Note: the PDK is modified. The flow below ran on ASAP7 with modified .lib files, in which the cells' delays, pin capacitances and power were randomly rescaled. The results are therefore not those of the original ASAP7. The other PDK files (.lef, .gds, wire RC) are unchanged.

--- config.mk ---
export PLATFORM = asap7
export DESIGN_NAME = multicycle_controller
export DESIGN_NICKNAME = d
export VERILOG_FILES = /design/src/rtl/multicycle_pkg.sv /design/src/rtl/retire_counter.sv /design/src/rtl/multicycle_controller.sv
export SDC_FILE = /design/constraint.sdc
export NUM_CORES = 1
export LEC_CHECK = 0
export ABC_AREA = 1
export BUFFER_PORTS_ARGS = -buffer_cell BUFx4_ASAP7_75t_R
export CAP_MARGIN = 20
export CORE_ASPECT_RATIO = 0.8
export CORE_MARGIN = 1.5
export CORE_UTILIZATION = 51
export CORNER = TC
export DETAILED_ROUTE_END_ITERATION = 10
export GPL_TIMING_DRIVEN = 0
export PLACE_DENSITY = 0.78
export SYNTH_ARGS = -nofsm -noshare
export SYNTH_HDL_FRONTEND = slang
export SYNTH_SLANG_ARGS = --single-unit
export TC_NLDM_LIB_FILES = /design/modified/asap7sc7p5t_AO_RVT_TT_nldm_211120.lib /design/modified/asap7sc7p5t_INVBUF_RVT_TT_nldm_220122.lib /design/modified/asap7sc7p5t_OA_RVT_TT_nldm_211120.lib /design/modified/asap7sc7p5t_SIMPLE_RVT_TT_nldm_211120.lib /design/modified/asap7sc7p5t_SEQ_RVT_TT_nldm_220123.lib
--- constraint.sdc ---
# times in ps, capacitances in fF
create_clock -name clk_i -period 198 [get_ports clk_i]
set_clock_uncertainty 5 [all_clocks]
set_input_delay 39.6 -clock clk_i [delete_from_list [all_inputs] [get_ports clk_i]]
set_output_delay 39.6 -clock clk_i [all_outputs]
set_load 1 [all_outputs]
--- src/rtl/multicycle_pkg.sv ---
// multicycle_pkg: opcodes, FSM states and datapath select encodings shared by the
// multicycle controller, alu_dec and the datapath.
package multicycle_pkg;
  localparam logic [5:0] OP_RTYPE = 6'b000000;
  localparam logic [5:0] OP_LW    = 6'b100011;
  localparam logic [5:0] OP_SW    = 6'b101011;
  localparam logic [5:0] OP_BEQ   = 6'b000100;
  localparam logic [5:0] OP_BNE   = 6'b000101;
  localparam logic [5:0] OP_ADDI  = 6'b001000;
  localparam logic [5:0] OP_J     = 6'b000010;
  typedef enum logic [3:0] {
    FETCH, DECODE, MEMADR, MEMRD, MEMWB, MEMWR,
    EXECUTE, ALUWB, BRANCH, ADDIEX, ADDIWB, JUMP
  } state_e;
  localparam logic [1:0] ALU_ADD    = 2'b00;
  localparam logic [1:0] ALU_SUB    = 2'b01;
  localparam logic [1:0] ALU_FUNCT  = 2'b10;
  localparam logic [1:0] PC_ALU     = 2'b00;
  localparam logic [1:0] PC_ALUOUT  = 2'b01;
  localparam logic [1:0] PC_JUMP    = 2'b10;
  localparam logic [1:0] SRCB_REG   = 2'b00;
  localparam logic [1:0] SRCB_FOUR  = 2'b01;
  localparam logic [1:0] SRCB_IMM   = 2'b10;
  localparam logic [1:0] SRCB_IMMSH = 2'b11;
endpackage

--- src/rtl/retire_counter.sv ---
// retire_counter: wrapping count of retired instructions, async active-low reset.
module retire_counter #(
  parameter int W = 32
) (
  input  logic         clk,
  input  logic         rst_n,
  input  logic         inc,
  output logic [W-1:0] count
);
  always_ff @(posedge clk or negedge rst_n)
    if (!rst_n) count <= '0;
    else if (inc) count <= count + 1'b1;
endmodule

--- src/rtl/multicycle_controller.sv ---
// multicycle_controller: Moore FSM sequencing the multicycle MIPS datapath.
// Define MULTICYCLE_CTRL_BNE_EN to accept bne (000101) as a branch.
module multicycle_controller
  import multicycle_pkg::*;
#(
  parameter int OP_W    = 6,
  parameter int RET_W   = 32,
  parameter int STATE_W = 4
) (
  input  logic               clk_i,
  input  logic               rst_ni,
  input  logic [OP_W-1:0]    op_i6,
  input  logic               zero_i,
  input  logic               mem_ready_i,
  output logic               mem_req_o,
  output logic               iord_o,
  output logic               enable_wmem_o,
  output logic               ir_write_o,
  output logic               alu_wreg_o,
  output logic               reg_dst_rtrd_o,
  output logic               enable_wreg_o,
  output logic               alu_src_a_o,
  output logic [1:0]         alu_src_b_o2,
  output logic [1:0]         alu_op_o2,
  output logic [1:0]         pc_src_o2,
  output logic               pc_write_en_o,
  output logic               illegal_op_o,
  output logic [RET_W-1:0]   instr_retired_o,
  output logic [STATE_W-1:0] state_o
);
`ifdef MULTICYCLE_CTRL_BNE_EN
  localparam logic BNE_EN = 1'b1;
`else
  localparam logic BNE_EN = 1'b0;
`endif
  state_e state, next;
  logic mem_req, wmem, ir, wreg, pc_write, branch, illegal, retire, taken;
  always_ff @(posedge clk_i or negedge rst_ni)
    if (!rst_ni) state <= FETCH;
    else state <= next;
  // bne inverts the sense of the zero flag; the IR is stable through BRANCH
  assign taken = (BNE_EN && op_i6 == OP_BNE) ? ~zero_i : zero_i;
  always_comb begin
    next = FETCH;
    mem_req = 1'b0;
    iord_o = 1'b0;
    wmem = 1'b0;
    ir = 1'b0;
    alu_wreg_o = 1'b0;
    reg_dst_rtrd_o = 1'b0;
    wreg = 1'b0;
    alu_src_a_o = 1'b0;
    alu_src_b_o2 = SRCB_REG;
    alu_op_o2 = ALU_ADD;
    pc_src_o2 = PC_ALU;
    pc_write = 1'b0;
    branch = 1'b0;
    illegal = 1'b0;
    retire = 1'b0;
    case (state)
      FETCH: begin
        mem_req = 1'b1;
        alu_src_b_o2 = SRCB_FOUR;
        ir = mem_ready_i;
        pc_write = mem_ready_i;
        next = mem_ready_i ? DECODE : FETCH;
      end
      DECODE: begin
        alu_src_b_o2 = SRCB_IMMSH;
        case (op_i6)
          OP_LW, OP_SW: next = MEMADR;
          OP_RTYPE:     next = EXECUTE;
          OP_BEQ:       next = BRANCH;
          OP_BNE: begin
            next = BNE_EN ? BRANCH : FETCH;
            illegal = !BNE_EN;
          end
          OP_ADDI:      next = ADDIEX;
          OP_J:         next = JUMP;
          default:      illegal = 1'b1;
        endcase
      end
      MEMADR: begin
        alu_src_a_o = 1'b1;
        alu_src_b_o2 = SRCB_IMM;
        next = (op_i6 == OP_LW) ? MEMRD : MEMWR;
      end
      MEMRD: begin
        mem_req = 1'b1;
        iord_o = 1'b1;
        next = mem_ready_i ? MEMWB : MEMRD;
      end
      MEMWB: begin
        wreg = 1'b1;
        alu_wreg_o = 1'b1;
        retire = 1'b1;
      end
      MEMWR: begin
        mem_req = 1'b1;
        iord_o = 1'b1;
        wmem = mem_ready_i;
        retire = mem_ready_i;
        next = mem_ready_i ? FETCH : MEMWR;
      end
      EXECUTE: begin
        alu_src_a_o = 1'b1;
        alu_op_o2 = ALU_FUNCT;
        next = ALUWB;
      end
      ALUWB: begin
        wreg = 1'b1;
        reg_dst_rtrd_o = 1'b1;
        retire = 1'b1;
      end
      BRANCH: begin
        alu_src_a_o = 1'b1;
        alu_op_o2 = ALU_SUB;
        pc_src_o2 = PC_ALUOUT;
        branch = 1'b1;
        retire = 1'b1;
      end
      ADDIEX: begin
        alu_src_a_o = 1'b1;
        alu_src_b_o2 = SRCB_IMM;
        next = ADDIWB;
      end
      ADDIWB: begin
        wreg = 1'b1;
        retire = 1'b1;
      end
      JUMP: begin
        pc_src_o2 = PC_JUMP;
        pc_write = 1'b1;
        retire = 1'b1;
      end
      default: next = FETCH;
    endcase
  end
  assign mem_req_o = mem_req & rst_ni;
  assign enable_wmem_o = wmem & rst_ni;
  assign ir_write_o = ir & rst_ni;
  assign enable_wreg_o = wreg & rst_ni;
  assign pc_write_en_o = (pc_write | (branch & taken)) & rst_ni;
  assign illegal_op_o = illegal & rst_ni;
  assign state_o = state;
  retire_counter #(.W(RET_W)) u_retire (
    .clk(clk_i),
    .rst_n(rst_ni),
    .inc(retire & rst_ni),
    .count(instr_retired_o)
  );
endmodule

--- asap7_excerpts/config.mk ---
# From asap7/config.mk (excerpt)
# The design's config.mk overrides what is set with ?=.
export DONT_USE_CELLS          = *x1p*_ASAP7* *xp*_ASAP7*
export DONT_USE_CELLS          += SDF* ICG*
export PLACE_DENSITY ?= 0.60
export MIN_ROUTING_LAYER       ?= M2
export MIN_CLK_ROUTING_LAYER   ?= M4
export MAX_ROUTING_LAYER       ?= M7
--- asap7_excerpts/tech.lef ---
# From asap7/lef/asap7_tech_1x_201209.lef (excerpt)
LAYER M2
  TYPE ROUTING ;
  DIRECTION HORIZONTAL ;
  WIDTH 0.018 ;
  PITCH 0.045 0.036 ;
END M2
LAYER M3
  TYPE ROUTING ;
  DIRECTION VERTICAL ;
  PITCH 0.036 ;
  WIDTH 0.018 ;
END M3
LAYER M4
  TYPE ROUTING ;
  DIRECTION HORIZONTAL ;
  PITCH 0.048 ;
  WIDTH 0.024 ;
END M4
LAYER M5
  TYPE ROUTING ;
  DIRECTION VERTICAL ;
  PITCH 0.048 ;
  WIDTH 0.024 ;
END M5
LAYER M6
  TYPE ROUTING ;
  DIRECTION HORIZONTAL ;
  PITCH 0.064 ;
  WIDTH 0.032 ;
END M6
LAYER M7
  TYPE ROUTING ;
  DIRECTION VERTICAL ;
  PITCH 0.064 ;
  WIDTH 0.032 ;
  TYPE ROUTING ;
  DIRECTION VERTICAL ;
END M7
# From asap7/lef/asap7sc7p5t_28_R_1x_220121a.lef (excerpt)
SITE asap7sc7p5t
  CLASS CORE ;
  SIZE 0.054 BY 0.270 ;
END asap7sc7p5t
--- asap7_excerpts/setRC.tcl ---
# From asap7/setRC.tcl (excerpt)
# kohm/um and fF/um, for estimates until the routed wires are extracted.
set_layer_rc -layer M2 -resistance 4.62311E-02 -capacitance 1.84542E-01
set_layer_rc -layer M3 -resistance 3.63251E-02 -capacitance 1.53955E-01
set_layer_rc -layer M4 -resistance 2.03083E-02 -capacitance 1.89434E-01
set_layer_rc -layer M5 -resistance 1.93005E-02 -capacitance 1.71593E-01
set_layer_rc -layer M6 -resistance 1.18619E-02 -capacitance 1.76146E-01
set_layer_rc -layer M7 -resistance 1.25311E-02 -capacitance 1.47030E-01
set_wire_rc -signal -resistance 3.23151E-02 -capacitance 1.73323E-01
set_wire_rc -clock -resistance 5.13971E-02 -capacitance 1.44549E-01
--- asap7_excerpts/modified/cells.lib ---
/* Modified .lib (not the original ASAP7 values) */
/* An excerpt, not the whole library; the values are the modified ones that the flow read. It holds,
   for a selection of cell families, the type with the most instances after synthesis of the first
   run. Some cells of the worst setup path after synthesis of the first run are included. Some of
   that path's arcs have their delay table, with only the index points near the path's slews and
   loads. Further tables are examples, with their first few index points only. Units and nominal
   conditions, the same in each file, are given once. Other cells, attributes and tables are
   omitted. */
/* /design/modified/asap7sc7p5t_AO_RVT_TT_nldm_211120.lib (modified) */
library (asap7sc7p5t_AO_RVT_TT_nldm_211120) {
  delay_model : table_lookup;
  capacitive_load_unit (1,ff);
  leakage_power_unit : "1pW";
  time_unit : "1ps";
  voltage_unit : "1V";
  nom_voltage : 0.7;
  lu_table_template (delay_template_7x7_x1) {
    variable_1 : input_net_transition;
    variable_2 : total_output_net_capacitance;
  }
  cell (AO21x1_ASAP7_75t_R) {
    area : 0.08748;
    leakage_power () {
      value : 116.48;
    }
    pin (Y) {
      direction : output;
      function : "(A1 * A2) + (B)";
      max_capacitance : 46.08;
      timing () {
        related_pin : "A1";
        timing_sense : positive_unate;
        timing_type : combinational;
        cell_rise (delay_template_7x7_x1) {
          index_1 ("5, 10, 20");
          index_2 ("0.72, 1.44");
          values ( \
            "11.6117, 13.8907", \
            "12.3832, 14.6612", \
            "13.8005, 16.0809" \
          );
        }
      }
    }
    pin (A1) {
      direction : input;
      capacitance : 0.44482;
    }
    pin (A2) {
      direction : input;
      capacitance : 0.456016;
    }
    pin (B) {
      direction : input;
      capacitance : 0.45659;
    }
  }
}
/* /design/modified/asap7sc7p5t_INVBUF_RVT_TT_nldm_220122.lib (modified) */
library (asap7sc7p5t_INVBUF_RVT_TT_nldm_211120) {
  lu_table_template (delay_template_7x7_x1) {
    variable_1 : input_net_transition;
    variable_2 : total_output_net_capacitance;
  }
  cell (BUFx2_ASAP7_75t_R) {
    area : 0.0729;
    leakage_power () {
      value : 125.512;
    }
    pin (Y) {
      direction : output;
      function : "A";
      max_capacitance : 92.16;
      timing () {
        related_pin : "A";
        timing_sense : positive_unate;
        timing_type : combinational;
        cell_rise (delay_template_7x7_x1) {
          index_1 ("20, 40, 80");
          index_2 ("2.88, 5.76");
          values ( \
            "25.2599, 31.2197", \
            "30.7296, 36.7517", \
            "38.1031, 44.1688" \
          );
        }
      }
    }
    pin (A) {
      direction : input;
      capacitance : 0.496879;
    }
  }
  cell (INVx1_ASAP7_75t_R) {
    area : 0.04374;
    leakage_power () {
      value : 50.1356;
    }
    pin (Y) {
      direction : output;
      function : "!A";
      max_capacitance : 46.08;
      timing () {
        related_pin : "A";
        timing_sense : negative_unate;
        timing_type : combinational;
        cell_fall (delay_template_7x7_x1) {
          index_1 ("10, 20, 40");
          index_2 ("0.72, 1.44");
          values ( \
            "9.10136, 11.9883", \
            "11.9252, 15.7817", \
            "15.6574, 21.0307" \
          );
        }
      }
    }
    pin (A) {
      direction : input;
      capacitance : 0.663323;
    }
  }
  cell (INVx4_ASAP7_75t_R) {
    area : 0.08748;
    pin (Y) {
      direction : output;
      function : "!A";
      max_capacitance : 184.32;
      timing () {
        related_pin : "A";
        timing_sense : negative_unate;
        timing_type : combinational;
        cell_fall (delay_template_7x7_x1) {
          index_1 ("40, 80, 160");
          index_2 ("5.76, 11.52");
          values ( \
            "20.5379, 28.7817", \
            "27.1945, 38.6385", \
            "35.7031, 51.4554" \
          );
        }
      }
    }
    pin (A) {
      direction : input;
      capacitance : 2.5;
    }
  }
}
/* /design/modified/asap7sc7p5t_OA_RVT_TT_nldm_211120.lib (modified) */
library (asap7sc7p5t_OA_RVT_TT_nldm_211120) {
  lu_table_template (delay_template_7x7_x1) {
    variable_1 : input_net_transition;
    variable_2 : total_output_net_capacitance;
  }
  cell (OAI21x1_ASAP7_75t_R) {
    area : 0.11664;
    leakage_power () {
      value : 128.878;
    }
    pin (Y) {
      direction : output;
      function : "(!A1 * !A2) + (!B)";
      max_capacitance : 46.08;
      timing () {
        related_pin : "A2";
        timing_sense : negative_unate;
        timing_type : combinational;
        cell_rise (delay_template_7x7_x1) {
          index_1 ("5, 10, 20");
          index_2 ("2.88, 5.76, 11.52, 23.04");
          values ( \
            "15.7891, 25.1594, 43.8859, 81.2923", \
            "16.9539, 26.3487, 45.071, 82.4461", \
            "19.1991, 28.6022, 47.2959, 84.7997" \
          );
        }
      }
    }
    pin (A1) {
      direction : input;
      capacitance : 1.16802;
    }
    pin (A2) {
      direction : input;
      capacitance : 1.00012;
    }
    pin (B) {
      direction : input;
      capacitance : 1.31322;
    }
  }
}
/* /design/modified/asap7sc7p5t_SIMPLE_RVT_TT_nldm_211120.lib (modified) */
library (asap7sc7p5t_SIMPLE_RVT_TT_nldm_211120) {
  lu_table_template (delay_template_7x7_x1) {
    variable_1 : input_net_transition;
    variable_2 : total_output_net_capacitance;
  }
  power_lut_template (power_template_7x7_x1) {
    variable_1 : input_transition_time;
    variable_2 : total_output_net_capacitance;
  }
  cell (AND2x2_ASAP7_75t_R) {
    area : 0.08748;
    leakage_power () {
      value : 154.28;
    }
    pin (Y) {
      direction : output;
      function : "(A * B)";
      max_capacitance : 92.16;
      timing () {
        related_pin : "A";
        timing_sense : positive_unate;
        timing_type : combinational;
        cell_rise (delay_template_7x7_x1) {
          index_1 ("5, 10, 20");
          index_2 ("1.44, 2.88");
          values ( \
            "17.6594, 20.9158", \
            "18.7602, 22.0068", \
            "20.8582, 24.0992" \
          );
        }
      }
    }
    pin (A) {
      direction : input;
      capacitance : 0.468826;
    }
    pin (B) {
      direction : input;
      capacitance : 0.510532;
    }
  }
  cell (NAND2x1_ASAP7_75t_R) {
    area : 0.08748;
    leakage_power () {
      value : 104.921;
    }
    pin (Y) {
      direction : output;
      function : "(!A) + (!B)";
      max_capacitance : 46.08;
      internal_power () {
        related_pin : "B";
        rise_power (power_template_7x7_x1) {
          index_1 ("5, 10, 20");
          index_2 ("0.72, 1.44");
          values ( \
            "0.201651, 0.209672", \
            "0.193718, 0.200002", \
            "0.18587, 0.190652" \
          );
        }
      }
    }
    pin (A) {
      direction : input;
      capacitance : 0.950576;
    }
    pin (B) {
      direction : input;
      capacitance : 0.950718;
    }
  }
  cell (NAND2x2_ASAP7_75t_R) {
    area : 0.1458;
    pin (Y) {
      direction : output;
      function : "(!A) + (!B)";
      max_capacitance : 92.16;
      timing () {
        related_pin : "B";
        timing_sense : negative_unate;
        timing_type : combinational;
        cell_rise (delay_template_7x7_x1) {
          index_1 ("10, 20, 40, 80");
          index_2 ("1.44, 2.88, 5.76");
          values ( \
            "7.4124, 9.6089, 13.8401", \
            "9.68458, 12.1819, 16.417", \
            "12.9494, 16.3054, 21.6591", \
            "17.5879, 22.2464, 29.4548" \
          );
        }
      }
    }
    pin (A) {
      direction : input;
      capacitance : 1.84517;
    }
    pin (B) {
      direction : input;
      capacitance : 1.95794;
    }
  }
  cell (NOR2x1_ASAP7_75t_R) {
    area : 0.08748;
    leakage_power () {
      value : 160.022;
    }
    pin (Y) {
      direction : output;
      function : "(!A * !B)";
      max_capacitance : 46.08;
      timing () {
        related_pin : "B";
        timing_sense : negative_unate;
        timing_type : combinational;
        cell_fall (delay_template_7x7_x1) {
          index_1 ("10, 20, 40");
          index_2 ("0.72, 1.44, 2.88");
          values ( \
            "8.42663, 10.7338, 15.2937", \
            "10.8644, 13.7957, 18.4763", \
            "14.2088, 18.2042, 24.37" \
          );
        }
      }
      internal_power () {
        related_pin : "B";
        rise_power (power_template_7x7_x1) {
          index_1 ("5, 10");
          index_2 ("0.72, 1.44");
          values ( \
            "0.269136, 0.27441", \
            "0.260603, 0.268719" \
          );
        }
      }
    }
    pin (A) {
      direction : input;
      capacitance : 1.11151;
    }
    pin (B) {
      direction : input;
      capacitance : 1.12907;
    }
  }
  cell (OR3x1_ASAP7_75t_R) {
    area : 0.08748;
    leakage_power () {
      value : 120.52;
    }
    pin (Y) {
      direction : output;
      function : "(A) + (B) + (C)";
      max_capacitance : 46.08;
      timing () {
        related_pin : "A";
        timing_sense : positive_unate;
        timing_type : combinational;
        cell_rise (delay_template_7x7_x1) {
          index_1 ("5, 10, 20");
          index_2 ("0.72, 1.44");
          values ( \
            "10.1116, 12.4374", \
            "11.3851, 13.7065", \
            "13.5701, 15.8971" \
          );
        }
      }
    }
    pin (A) {
      direction : input;
      capacitance : 0.561934;
    }
    pin (B) {
      direction : input;
      capacitance : 0.525409;
    }
    pin (C) {
      direction : input;
      capacitance : 0.525681;
    }
  }
  cell (TIEHIx1_ASAP7_75t_R) {
    area : 0.04374;
    leakage_power () {
      value : 1.42924;
    }
    pin (H) {
      direction : output;
      function : "1";
    }
  }
  cell (XOR2x2_ASAP7_75t_R) {
    area : 0.16038;
    leakage_power () {
      value : 284.761;
    }
    pin (Y) {
      direction : output;
      function : "(A * !B) + (!A * B)";
      max_capacitance : 92.16;
      timing () {
        related_pin : "A";
        timing_sense : positive_unate;
        timing_type : combinational;
        when : "!B";
        cell_rise (delay_template_7x7_x1) {
          index_1 ("5, 10");
          index_2 ("1.44, 2.88");
          values ( \
            "15.2302, 17.8132", \
            "16.0278, 18.609" \
          );
        }
      }
    }
    pin (A) {
      direction : input;
      capacitance : 1.08659;
    }
    pin (B) {
      direction : input;
      capacitance : 1.147;
    }
  }
}
/* /design/modified/asap7sc7p5t_SEQ_RVT_TT_nldm_220123.lib (modified) */
library (asap7sc7p5t_SEQ_RVT_TT_nldm_220123) {
  lu_table_template (delay_template_7x7) {
    variable_1 : input_net_transition;
    variable_2 : total_output_net_capacitance;
  }
  power_lut_template (passive_power_template_7x1) {
    variable_1 : input_transition_time;
  }
  cell (DFFASRHQNx1_ASAP7_75t_R) {
    area : 0.37908;
    leakage_power () {
      value : 409.748;
    }
    pin (QN) {
      direction : output;
      function : "IQN";
      max_capacitance : 46.08;
      timing () {
        related_pin : "CLK";
        timing_sense : non_unate;
        timing_type : rising_edge;
        cell_rise (delay_template_7x7) {
          index_1 ("5, 10");
          index_2 ("5.76, 11.52");
          values ( \
            "55.3761, 72.3709", \
            "56.5869, 73.5819" \
          );
        }
      }
    }
    pin (CLK) {
      direction : input;
      capacitance : 0.486044;
      internal_power () {
        when : "(!D * !RESETN * !SETN * !QN)";
        rise_power (passive_power_template_7x1) {
          index_1 ("5, 10, 20");
          values ( \
            "0.347118, 0.34334, 0.336996" \
          );
        }
      }
    }
    pin (D) {
      direction : input;
      capacitance : 0.589763;
    }
    pin (RESETN) {
      direction : input;
      capacitance : 0.776779;
    }
    pin (SETN) {
      direction : input;
      capacitance : 1.13342;
    }
    ff (IQN,IQNN) {
      clear : "!SETN";
      clocked_on : "CLK";
      next_state : "!D";
      preset : "!RESETN";
    }
  }
}
(results with the modified .lib)
; Word level (Yosys, flattened, before mapping)
; Index checks and enable logic that the tools add are counted.
[word_totals]
mem_bits_ro = 0
ramBits = 0
elab_cells = 60
input_bits = 10
memories = 0
regBits = 36
latchBits = 0
[classes]
div_mod_pow = 0
addsub = 1
n_bitwise = 9
eq_ne = 16
reduce_logical = 10
shifts = 0
n_mul = 0
mux = 22
order_cmp = 0
[ops]
columns = cell, n
row1 = "32-bit by 1-bit adder with 32-bit output, second input constant", 1
row2 = 4-bit one-hot mux with 7 select lines, 1
row3 = 4-bit one-hot mux with 5 select lines, 1
row4 = "4-bit by 3-bit equality test with 1-bit output, second input constant", 4
row5 = "4-bit equality test, second input constant", 4
row6 = "6-bit equality test, second input constant", 2
row7 = 1-bit two-way mux, 12
row8 = 3-bit two-way mux, 3
row9 = 1-bit AND, 8
row10 = "4-bit by 2-bit equality test with 1-bit output, second input constant", 2
row11 = 2-bit one-hot mux with 2 select lines, 2
row12 = "6-bit by 2-bit equality test with 1-bit output, second input constant", 1
row13 = "6-bit by 3-bit equality test with 1-bit output, second input constant", 1
row14 = "6-bit by 4-bit equality test with 1-bit output, second input constant", 1
row15 = 6-bit zero test, 1
row16 = 2-bit one-hot mux with 3 select lines, 1
row17 = 2-bit OR reduction, 3
row18 = 3-bit OR reduction, 2
row19 = 6-bit OR reduction, 1
row20 = 5-bit OR reduction, 1
row21 = "4-bit by 1-bit equality test with 1-bit output, second input constant", 1
row22 = 4-bit zero test, 1
row23 = 1-bit one-hot mux with 2 select lines, 2
row24 = 4-bit OR reduction, 1
row25 = 1-bit bitwise OR, 1

; Longest topological paths before layout
; Gate-level depths: netlist of the first run.
[depth]
word_depth = 5
ltp_mapped = 8
ltp_nobuf = 7

; Modules after synthesis
; From an unflattened synthesis of the first run, not the netlist that was laid out.
[unflattened]
cells_unflattened = 353
area_unflattened_um2 = 44.761
[by_module_without_submodules]
columns = mod, cells_each, instances, area_each_um2, seq_area_each_um2
row1 = retire_counter, 250, 1, 33.476, 12.131
row2 = multicycle_controller, 103, 1, 11.285, 1.516

; Worst setup path before layout of the first run
; No wires, ideal clock.
[synth_path]
path_kind = flip-flop to output port
from = reg state[1], in the netlist state_o[1]
to = out enable_wreg_o
t_arrival_ps = 184.0
required_ps = 153.4
setup_slack_ps = -30.6
path_stages_with_launch = 7
cell_sequence = DFFASRHQNx1 INVx4 NAND2x2 NOR2x1 OAI21x1 BUFx2 INVx1
[synth_between]
elab_chain_len = 4
elab_cells_between_ends = 6
classes_between = eq/ne: 3 / mux: 1 / bitwise: 1 / reduce/logical: 1
[synth_lines]
columns = element, line_no
row1 = from (decl), multicycle_controller.sv:36  ; state_e state, next;
row2 = from (signal assigned), multicycle_controller.sv:40  ; else state <= next;
row3 = 4-bit equality test or 4-bit by 3-bit equality test with 1-bit output (tied branches), multicycle_controller.sv:60  ; case (state)
row4 = 3-bit OR reduction (no source line) (*), n/a
row5 = 1-bit two-way mux (*), multicycle_controller.sv:60
row6 = 1-bit AND (*), multicycle_controller.sv:142  ; assign enable_wreg_o = wreg & rst_ni;
row7 = to (decl), multicycle_controller.sv:21  ; output logic enable_wreg_o,
; Mark *: on every way between the ends. The rest lies on a longest branch, timed or not.

; Final worst setup path of the first run
[layout_path]
from = reg state[3], in the netlist state_o[3]
to = out enable_wreg_o
; Same word-level chain as after synthesis.

; The excerpt's cells in the synthesized netlist of the first run
[synth_cells_by_type]
columns = cell_type, n, area_um2
row1 = NOR2x1, 72, 6.299
row2 = NAND2x1, 61, 5.336
row3 = INVx1, 46, 2.012
row4 = DFFASRHQNx1, 36, 13.647
row5 = XOR2x2, 24, 3.849
row6 = AO21x1, 19, 1.662
row7 = OR3x1, 8, 0.700
row8 = AND2x2, 7, 0.612
row9 = BUFx2, 7, 0.510
row10 = NAND2x2, 6, 0.875
row11 = INVx4, 2, 0.175
row12 = OAI21x1, 1, 0.117
row13 = TIEHIx1, 1, 0.044
row14 = other types (15), 37, 5.103
row15 = all cells, 327, 40.941

; Cell delays on the worst setup path before layout of the first run
; No wires, ideal clock.
[synth_path_start]
path_kind = flip-flop to output port
launch_clk_at_ps = 0.0
[synth_arcs]
columns = cell_type, arc, edge_in_out, in_slew_ps, output_load_fF, cell_delay_ps
row1 = DFFASRHQNx1, CLK->QN, rise->rise, 0.0, 5.81, 54.3
row2 = INVx4, A->Y, rise->fall, 44.6, 5.84, 21.4
row3 = NAND2x2, B->Y, fall->rise, 23.7, 3.84, 14.4
row4 = NOR2x1, B->Y, rise->fall, 20.7, 1.00, 12.1
row5 = OAI21x1, A2->Y, fall->rise, 14.2, 5.98, 28.0
row6 = BUFx2, A->Y, rise->rise, 49.0, 5.72, 38.3
row7 = INVx1, A->Y, rise->fall, 29.2, 1.00, 15.4
[synth_capture]
t_arrival_ps = 184.0
required_ps = 153.4
setup_slack_ps = -30.6

(results with the modified .lib)
==> reports/results.ini, run 1 <==
[finish]
antenna_cells = 0
fillers = 337
final_util_pct = 78.42
final_nets = 510
drive_gt1_share_pct = 45.20
syn_to_final_growth_pct = 49.82

[placed_design]
port_buffers = 61
globalplace.congestion = 0.5405
place_hpwl_um = 658.9

[timing]
rsz0062_at_grt = true
finalCritPeriodShare_pct = 140.1
fin_ws_ps = -79.48
period_needed_ps = 277.5
setup_viol = 55
slew_viol_final = 0
slew-limit-headroom_pct = 65.21
timing.fmax_ghz = 3.604
finalHoldViolations = 0
worst_slew_pin_slew_ps = 111.3

[pwr]
seqPwrFrac_pct = 37.1
p_per_area_nw_per_um2 = 11870
p_sw_w = 0.0002436
pwr-share-clk_pct = 17.2
internal-power_w = 0.0004844
p_sw_share_pct = 33.46
leakagePower_nw = 80.58
power.total_w = 0.0007280
p_comb_share_pct = 45.8
ir_worst_vdd_v = 0.004496

[cts]
worstSkewPairLatency_ps = 53
clock-sinks = 36
htreeDepth = 2
clk_pin_slew_ps = 37
tritoncts = done
cts_buffers = 5
clock_path_buffers = 2
root_buffer = BUFx2

[logic_synthesis]
synth_area_leader_cell = DFFASRHQNx1
ys_seq_area_share_pct = 33.33
syn_avg_cell_area_um2 = 0.1252
yosys_warnings = 1
netlist_top_cells_count = NOR2x1 (72), NAND2x1 (61), INVx1 (46)
synth_ff_type = DFFASRHQNx1
syn_inst = 327
yosys-top-cells-area = DFFASRHQNx1 (33%), NOR2x1 (15%), NAND2x1 (13%)
syn_area_um2 = 40.94
ys_ff_latch = 36
async_flop_share_pct = 100.0
synthDistinctLibCells = 28
synth_top_area_share_pct = 33.33
synth_most_common_cell = NOR2x1

[route]
antenna_left = 0
drtIter0Drc = 54
drt_wl_total_mm = 1.052
vias = 3438
viasPerCell = 6.161
drc = 0
wl_per_cell_um = 1.885
dr.pass1.iters = 2

[setup_path]
cp-end-kind = output port
crit_type = reg -> out
arrival_ps = 233
cp-start-kind = flip-flop
path_max_fanout = 4
worst-endpoint-required_ps = 153

[floorplanning]
die-height_um = 11.01
core_um2 = 78.22
pin_count = 62
fp-row-count = 29
initial_utilization_pct = 52.34
die_area_um2 = 143.4
die_w_um = 13.02

[global_route]
grt_pass1_vias = 3239
grt_pass1_wl_mm = 1.568
grt_use_total_pct = 8.430
grt-ovfl-total = 0
grt_max_degree = 43

[run_status]
status = finished, violations left
violations = negative setup slack

[run]
drv_cap = 0

[worst_hold_path]
hp-class = in -> async

layout by cell type, fill, tap and decap left out, drive strengths merged:
master     count
BUF          146
NOR2          73
NAND2         67
INV           50
DFFASRHQN     36
TIEHI         36
XOR2          25
AO21          19
OR3            8
AND2           7
AOI21          6
NAND3          6
AOI22          5
AOI211         5
OR4            2
OR2            2
AND3           2
AND4           1
OR5            1
OAI21          1
OA21           1
AO31           1
area by class of cell:
type / instances / area, µm² / area share, %
multi-input combinational: 232 / 25.44 / 41.48
buffer: 4 / 0.6269 / 1.022
inverter: 50 / 2.595 / 4.231
tap: 58 / 1.691 / 2.757
tie: 36 / 1.575 / 2.567
clock buffer: 7 / 0.5978 / 0.9746
sequential: 36 / 13.65 / 22.25
timing repair buffer: 135 / 15.16 / 24.72
final timing paths:
path | end | slack, ps | cells past startpoint | from
max | enable_wreg_o | -79 | 7 | state_o[3]
min | u_retire.count[22] | 6 | 1 | rst_ni
max reg2reg | u_retire.count[27] | -62 | 9 | state_o[2]
min reg2reg | u_retire.count[31] | 46 | 1 | u_retire.count[31]
max in group asynchronous | u_retire.count[6] | 152 | 1 | rst_ni
min in group clk_i | state_o[1] | 10 | 4 | op_i6[2]
critical path, stage by stage (launching register included):
cell and delay (ps):
DFFASRHQNx1 64, BUFx6f 27, NAND2x2 15, AOI21x1 10, OAI21x1 17, BUFx6f 22, INVx3 7, BUFx6f 15
metrics by stage:
step           TNS, ps  setup WS, ps  std cells  hold WS [ps]  cell area (µm²)
6_report         -2924        -79.48        558         5.757            61.34
3_5_place_dp     -2089        -75.74        481         37.75            50.48
4_1_cts          -2290        -76.55        534         7.907            58.26
5_1_grt          -3234        -86.38        558         6.524            61.34
2_1_floorplan   -409.6        -25.12        362         19.79            42.56
3_3_place_gp     -2064        -74.49        481         38.53            50.48
cell families after synthesis:
family | synth area share (%)
buffers and inverters | 7.585
AND/OR/NAND/NOR | 38.35
other | 0.1068
AO/OA/AOI/OAI | 10.79
XOR/XNOR | 9.829
flip-flops | 33.33
sequential cells by signal (all words and copies together) (netlist names):
| signal | flops |
|---|---|
| state_o | 4 |
| u_retire.count | 32 |
metal layers:
metal / vias to the layer above / track usage [%] / wire length [µm]
M7: - / 0 / 0
M6: 0 / 0 / 0
M5: 0 / 1.570 / 25
M4: 39 / 2.896 / 117
M3: 257 / 17.43 / 534
M2: 1839 / 18.87 / 376
M1: 1303 / - / -
timing repair:
action	4_1_cts	5_1_grt
setup endpoints to repair	72	80
pin swaps	18	15
gates cloned	2	0
hold buffers	0	0
resized for setup	80	39
setup buffers	49	30
power groups by stage:
stage	sequential, W	clock (W)	combinational, W
floorplan	0.000275	0	0.000143
global placement	0.000277	0	0.000214
CTS	0.000269	0.000124	0.000289
finish	0.000270	0.000125	0.000333
detailed placement	0.000277	0	0.000216
global route	0.000271	0.000132	0.000344
(Power assumes the default switching activity.)
==> run 2, diff against run 1 <==
- CELL_PAD_IN_SITES_DETAIL_PLACEMENT: default -> 0
- CELL_PAD_IN_SITES_GLOBAL_PLACEMENT: default -> 1
- CORE_UTILIZATION: 51 -> 40
- CTS_CLUSTER_SIZE: default -> 40
- PLACE_DENSITY: 0.78 -> default
- PLACE_DENSITY_LB_ADDON: default -> 0.1
(results with the modified .lib)
==> run 2 against run 1 <==
The flow still finishes with violations (negative setup slack); count of clock-buffer cells in the layout is 1 higher; final area is 1.1% lower; die area increased by 20%; sequential share of layout area increased by 0.24 points; worst setup slack better by 1.7 ps; sequential cell count is the same; total power decreased by 1.6%; clock power is 18% higher; fmax is 0.63% higher; cell count did not move; global-route usage shrank 1.6 points; largest cell class unchanged.
==> reports/results.ini, run 2 (synthesized netlist as in run 1, its figures left out) <==
[run]
drv_cap = 0  ; unchanged

[cts]
clock_path_buffers = 2  ; unchanged
root_buffer = BUFx4
cts_buffers = 5  ; unchanged
cts.hold.buffers_added = 0  ; unchanged
tritoncts = done
htreeDepth = 2  ; unchanged
worstSkewPairLatency_ps = 54  ; +2 ps
clock-sinks = 36  ; unchanged
clk_pin_slew_ps = 22  ; -15 ps

[route]
dr.pass1.iters = 2  ; unchanged
wl_per_cell_um = 1.726  ; -8.5%
viasPerCell = 5.812  ; -5.7%
vias = 3243  ; -5.7%
drtIter0Drc = 78  ; +44%
antenna_left = 0  ; unchanged
drc = 0  ; unchanged
drt_wl_total_um = 963  ; -8.5%

[global_route]
grt_use_total_pct = 6.843  ; -1.6 points
grt_max_degree = 43  ; unchanged
grt_pass1_wl_mm = 1.554  ; -0.89%
grt-ovfl-total = 0  ; unchanged
grt_pass1_vias = 3135  ; -3.2%

[setup_path]
arrival_ps = 231  ; -2 ps
cp.buffers_inverters = 2  ; -2
crit_type = reg -> out
rr_worst_depth = 10  ; +1
cpPeakStageDelay_ps = 60  ; -4 ps
cp-start-kind = flip-flop
path_cells = BUFx3 > NAND2x2 > NOR2x2 > OR2x2 > OA21x2 > BUFx6f
regToRegStartpoint = state_o[0]
worst-endpoint-required_ps = 153  ; about the same
rr_endpoint = u_retire.count[21]
slowest_stage = DFFASRHQNx1
r2r_slack_ps = -67  ; -5 ps
cp-end-kind = output port
path_max_fanout = 4  ; unchanged
worst_path_dominant_cell_family = flip-flops

[pwr]
p_sw_share_pct = 32.29  ; -1.2 points
pwr-share-clk_pct = 20.7  ; +3.5 points
p_per_area_nw_per_um2 = 11800  ; -0.56%
seqPwrFrac_pct = 38.1  ; +1.0 points
internal-power_w = 0.0004849  ; +0.11%
p_sw_w = 0.0002312  ; -5.1%
power.total_w = 0.0007162  ; -1.6%
ir_worst_vdd_v = 0.006211  ; +38%
leakagePower_nw = 78.47  ; -2.6%
p_comb_share_pct = 41.3  ; -4.5 points

[placed_design]
place_hpwl_um = 698.9  ; +6.1%
globalplace.congestion = 0.5149  ; -4.7%
pre_cts_ws_ps = -81.56  ; -5.824 ps
port_buffers = 61  ; unchanged

[finish]
layout_commonest_cell = NOR2x1
antenna_cells = 0  ; unchanged
syn_to_final_growth_pct = 48.22
drive_gt1_share_pct = 44.11  ; -1.1 points
top_register = u_retire.count
largest_register_ffs = 32  ; unchanged
fillers = 594  ; +76%
final_nets = 501  ; -1.8%
layout_common_cells = NOR2x1 (64), NAND2x1 (48), BUFx3 (46), DFFASRHQNx1 (36), TIEHIx1 (36)

[worst_hold_path]
hp-class = in -> async

[timing]
slew-limit-headroom_pct = 63.50  ; -1.7 points
setup_viol = 53  ; -3.6%
fin_ws_ps = -77.75  ; +1.729 ps
period_needed_ps = 275.8  ; -1.729 ps
slew_viol_final = 0  ; unchanged
finalHoldViolations = 0  ; unchanged
holdWs_ps = 5.218  ; -0.5392 ps
worst_slew_pin_slew_ps = 116.8  ; +5.449 ps
finalCritPeriodShare_pct = 139.3  ; -0.87 points
timing.fmax_ghz = 3.626  ; +0.63%
rsz0062_at_grt = true

[floorplanning]
die-height_um = 12.05  ; +9.4%
pin_count = 62  ; unchanged
core_um2 = 100.6  ; +29%
die_area_um2 = 172.4  ; +20%
die_w_um = 14.31  ; +9.9%
initial_utilization_pct = 40.71  ; -12 points
fp-row-count = 33  ; +14%

[run_status]
status = finished, violations left
violations = negative setup slack

run 2: cell count changes in the layout (fill, tap and decap cells not counted), sizes merged:
cell / previous run / this run
BUF: 146 / 138
run 2: timing repair:
action / in CTS / in global routing
gates resized for setup: 81 / 30
setup buffers: 48 / 17
setup endpoints to repair: 75 / 73
cloned: 2 / 0
pin swaps: 20 / 17
run 2: how the worst max path moves through the flow:
stage	start	end	slack (ps)	depth (start not counted)
after floorplan	state_o[1]	u_retire.count[30]	-25	8
after global placement	rst_ni	enable_wreg_o	-80	5
after detailed placement	rst_ni	enable_wreg_o	-82	5
after CTS	state_o[2]	enable_wreg_o	-76	7
after global routing	state_o[1]	alu_src_a_o	-85	6
final	state_o[1]	mem_req_o	-78	6
run 2: through the flow:
stage	cell area (µm²)	TNS, ps	instances	utilization, %
after detailed placement	50.71	-2272	489	50.43
after floorplan	42.56	-409.6	362	-
after CTS	58.73	-2811	543	58.40
after global routing	60.68	-3437	558	60.35
after global placement	50.71	-2199	489	50.43
final	60.68	-3022	558	60.35
run 2: per-layer routing:
layer | GRT usage [%] | vias up | wire, µm
M7 | 0 | - | 0
M4 | 2.234 | 44 | 69
M5 | 1.272 | 0 | 27
M1 | - | 1285 | -
M6 | 0 | 0 | 0
M2 | 15.35 | 1767 | 393
M3 | 14.18 | 147 | 474
run 2: cell type report:
type	count	area, µm²	share of cell area, %
flip-flops and latches	36	13.65	22.49
well taps	66	1.925	3.172
clock buffers	8	0.7727	1.273
plain buffers	4	0.6269	1.033
repair buffers	126	14.01	23.09
tie cells	36	1.575	2.595
multi-input cells	232	25.62	42.22
inverters	50	2.508	4.133
run 2: worst register-to-register path, delay by kind of cell (launching register included):
family / cells / stage delay [ps]
buf+inv: 4 / 91
xor+xnor: 1 / 22
compound gates: 2 / 27
simple gates: 3 / 52
flops: 1 / 57
run 2: power by group through the flow:
| stage | clock, W | combinational [W] | sequential, W |
|---|---|---|---|
| floorplan | 0 | 0.000143 | 0.000275 |
| global placement | 0 | 0.000216 | 0.000277 |
| detailed placement | 0 | 0.000216 | 0.000277 |
| CTS | 0.000151 | 0.000274 | 0.000273 |
| global route | 0.000158 | 0.000309 | 0.000274 |
| finish | 0.000148 | 0.000295 | 0.000273 |
==> run 3, diff against run 2 <==
- CORE_UTILIZATION: 40 -> 30
(results with the modified .lib)
==> run 3 against run 2 <==
The flow still finishes with violations (negative setup slack); sequential power about the same; via count shrank 0.83%; largest power group unchanged; first-iteration DRC count shrank 64%; final area is 4.2% higher; highest routed layer unchanged; combinational power up 14%; routed wire length grew 4.4%; largest cell class unchanged; critical path type unchanged.
==> reports/results.ini, run 3 (synthesized netlist as in run 1, its figures left out) <==
[floorplanning]
core_um2 = 133.5  ; +33%
initial_utilization_pct = 30.66  ; -10 points
die_w_um = 16.06  ; +12%
die_area_um2 = 216.0  ; +25%
die-height_um = 13.45  ; +12%
fp-row-count = 38  ; +15%
pin_count = 62  ; unchanged

[global_route]
grt_use_total_pct = 5.632  ; -1.2 points
grt-ovfl-total = 0  ; unchanged
grt_max_degree = 43  ; unchanged
grt_pass1_vias = 3088  ; -1.5%
grt_pass1_wl_mm = 1.562  ; +0.51%

[cts]
cts_buffers = 5  ; unchanged
clock-sinks = 36  ; unchanged
clock_path_buffers = 2  ; unchanged
htreeDepth = 2  ; unchanged
clk_pin_slew_ps = 25  ; +3 ps
root_buffer = BUFx4
worstSkewPairLatency_ps = 56  ; +2 ps
cts.hold.buffers_added = 0  ; unchanged
tritoncts = done

[finish]
largest_register_ffs = 32  ; unchanged
fillers = 781  ; +31%
layout_common_cells = NOR2x1 (66), BUFx3 (55), NAND2x1 (48), BUFx6f (43)
syn_to_final_growth_pct = 54.49
drive_gt1_share_pct = 46.58  ; +2.5 points
final_util_pct = 47.37  ; -13 points
antenna_cells = 0  ; unchanged
final-seq-area_um2 = 13.65  ; unchanged
top_register = u_retire.count
multi_input_area_um2 = 25.57  ; -0.17%
final_nets = 520  ; +3.8%
layout_commonest_cell = NOR2x1

[setup_path]
path_max_fanout = 4  ; unchanged
crit_top_cell = BUFx6f
crit_type = reg -> out
arrival_ps = 233  ; +2 ps
cp-start-kind = flip-flop
cp-end-kind = output port
worst-endpoint-required_ps = 153  ; about the same
cpPeakStageDelay_ps = 62  ; +2 ps
slowest_stage = DFFASRHQNx1
path_cells = NAND2x2 > BUFx6f > BUFx6f > NOR2x1 > OR3x1 > BUFx6f

[worst_hold_path]
hp-class = in -> async

[route]
drt_wl_total_mm = 1.005  ; +4.4%
wl_per_cell_um = 1.712  ; -0.79%
drtIter0Drc = 28  ; -64%
vias = 3216  ; -0.83%
viasPerCell = 5.479  ; -5.7%
drc = 0  ; unchanged
antenna_left = 0  ; unchanged
dr.pass1.iters = 2  ; unchanged

[pwr]
leakagePower_nw = 83.05  ; +5.8%
p_comb_share_pct = 44.0  ; +2.7 points
seqPwrFrac_pct = 35.4  ; -2.7 points
p_sw_w = 0.0002438  ; +5.4%
ir_worst_vdd_v = 0.002928  ; -53%
internal-power_w = 0.0005210  ; +7.5%
p_sw_share_pct = 31.87  ; -0.42 points
power.total_w = 0.0007649  ; +6.8%
p_per_area_nw_per_um2 = 12090  ; +2.5%
pwr-share-clk_pct = 20.5  ; -0.2 points

[timing]
setup_viol = 54  ; +1.9%
finalCritPeriodShare_pct = 140.3  ; +1.1 points
slew-limit-headroom_pct = 63.35  ; -0.15 points
holdWs_ps = 3.211  ; -2.008 ps
timing.fmax_ghz = 3.599  ; -0.75%
worst_slew_pin_slew_ps = 117.3  ; +0.4892 ps
fin_ws_ps = -79.85  ; -2.096 ps
slew_viol_final = 0  ; unchanged
finalHoldViolations = 0  ; unchanged
period_needed_ps = 277.9  ; +2.096 ps
rsz0062_at_grt = true
tns_ps = -3033  ; -11.31 ps

[run_status]
violations = negative setup slack
status = finished, violations left

[placed_design]
port_buffers = 61  ; unchanged
place_hpwl_um = 750.7  ; +7.4%
globalplace.congestion = 0.5281  ; +2.6%

[run]
drv_cap = 0  ; unchanged

run 3: path summary, 6_finish.rpt:
check                                  start                 end  slack, ps  cells after the start
setup reg to reg                  state_o[2]  u_retire.count[27]        -69                     11
hold reg to reg            u_retire.count[1]   u_retire.count[1]         40                      1
min in group clk_i                  op_i6[2]          state_o[1]          8                      4
max in group asynchronous             rst_ni          state_o[2]        154                      1
hold / removal                        rst_ni   u_retire.count[6]          3                      1
setup / recovery                  state_o[3]         alu_src_a_o        -80                      6
run 3: worst max-delay path: cells and delay by family (launching register included):
kind / cells / cell delay, ps
buf+inv: 3 / 55
flops: 1 / 62
simple gates: 3 / 57
run 3: timing repair:
action / in CTS / in global routing
setup buffers: 56 / 27
setup endpoints to repair: 80 / 73
pin swaps: 16 / 26
endpoints found under the hold margin: 0 / 0
gates resized for setup: 57 / 53
cloned: 1 / 1
run 3: metal layers:
metal	wire length [µm]	global-route usage, %	vias to the layer above
M2	450	13.03	1741
M5	24	1.236	0
M7	0	0	-
M4	75	2.440	37
M3	454	10.76	117
M6	0	0	0
M1	-	-	1321
run 3: final cells by class:
class	count	area share (%)
Timing Repair Buffer	145	25.66
Clock buffer	7	1.176
Clock inverter	1	0.1153
Tap cell	76	3.504
Sequential cell	36	21.58
Multi-Input combinational cell	232	40.43
Inverter	50	4.034
Tie cell	36	2.490
Buffer	4	1.014
run 3: through the flow:
stage / setup slack, ps / area (µm²) / instances
detailed placement: -82.68 / 51.00 / 499
floorplan: -25.12 / 42.56 / 362
global placement: -82.20 / 51.00 / 499
global route: -88.33 / 63.25 / 587
finish: -79.85 / 63.25 / 587
CTS: -81.09 / 58.57 / 560
run 3: power by group through the flow:
stage,Clock (W),Sequential [W],Combinational (W)
detailed placement,0,0.000277,0.000218
floorplan,0,0.000275,0.000143
CTS,0.000160,0.000271,0.000294
finish,0.000157,0.000271,0.000337
global route,0.000168,0.000272,0.000352
global placement,0,0.000277,0.000218
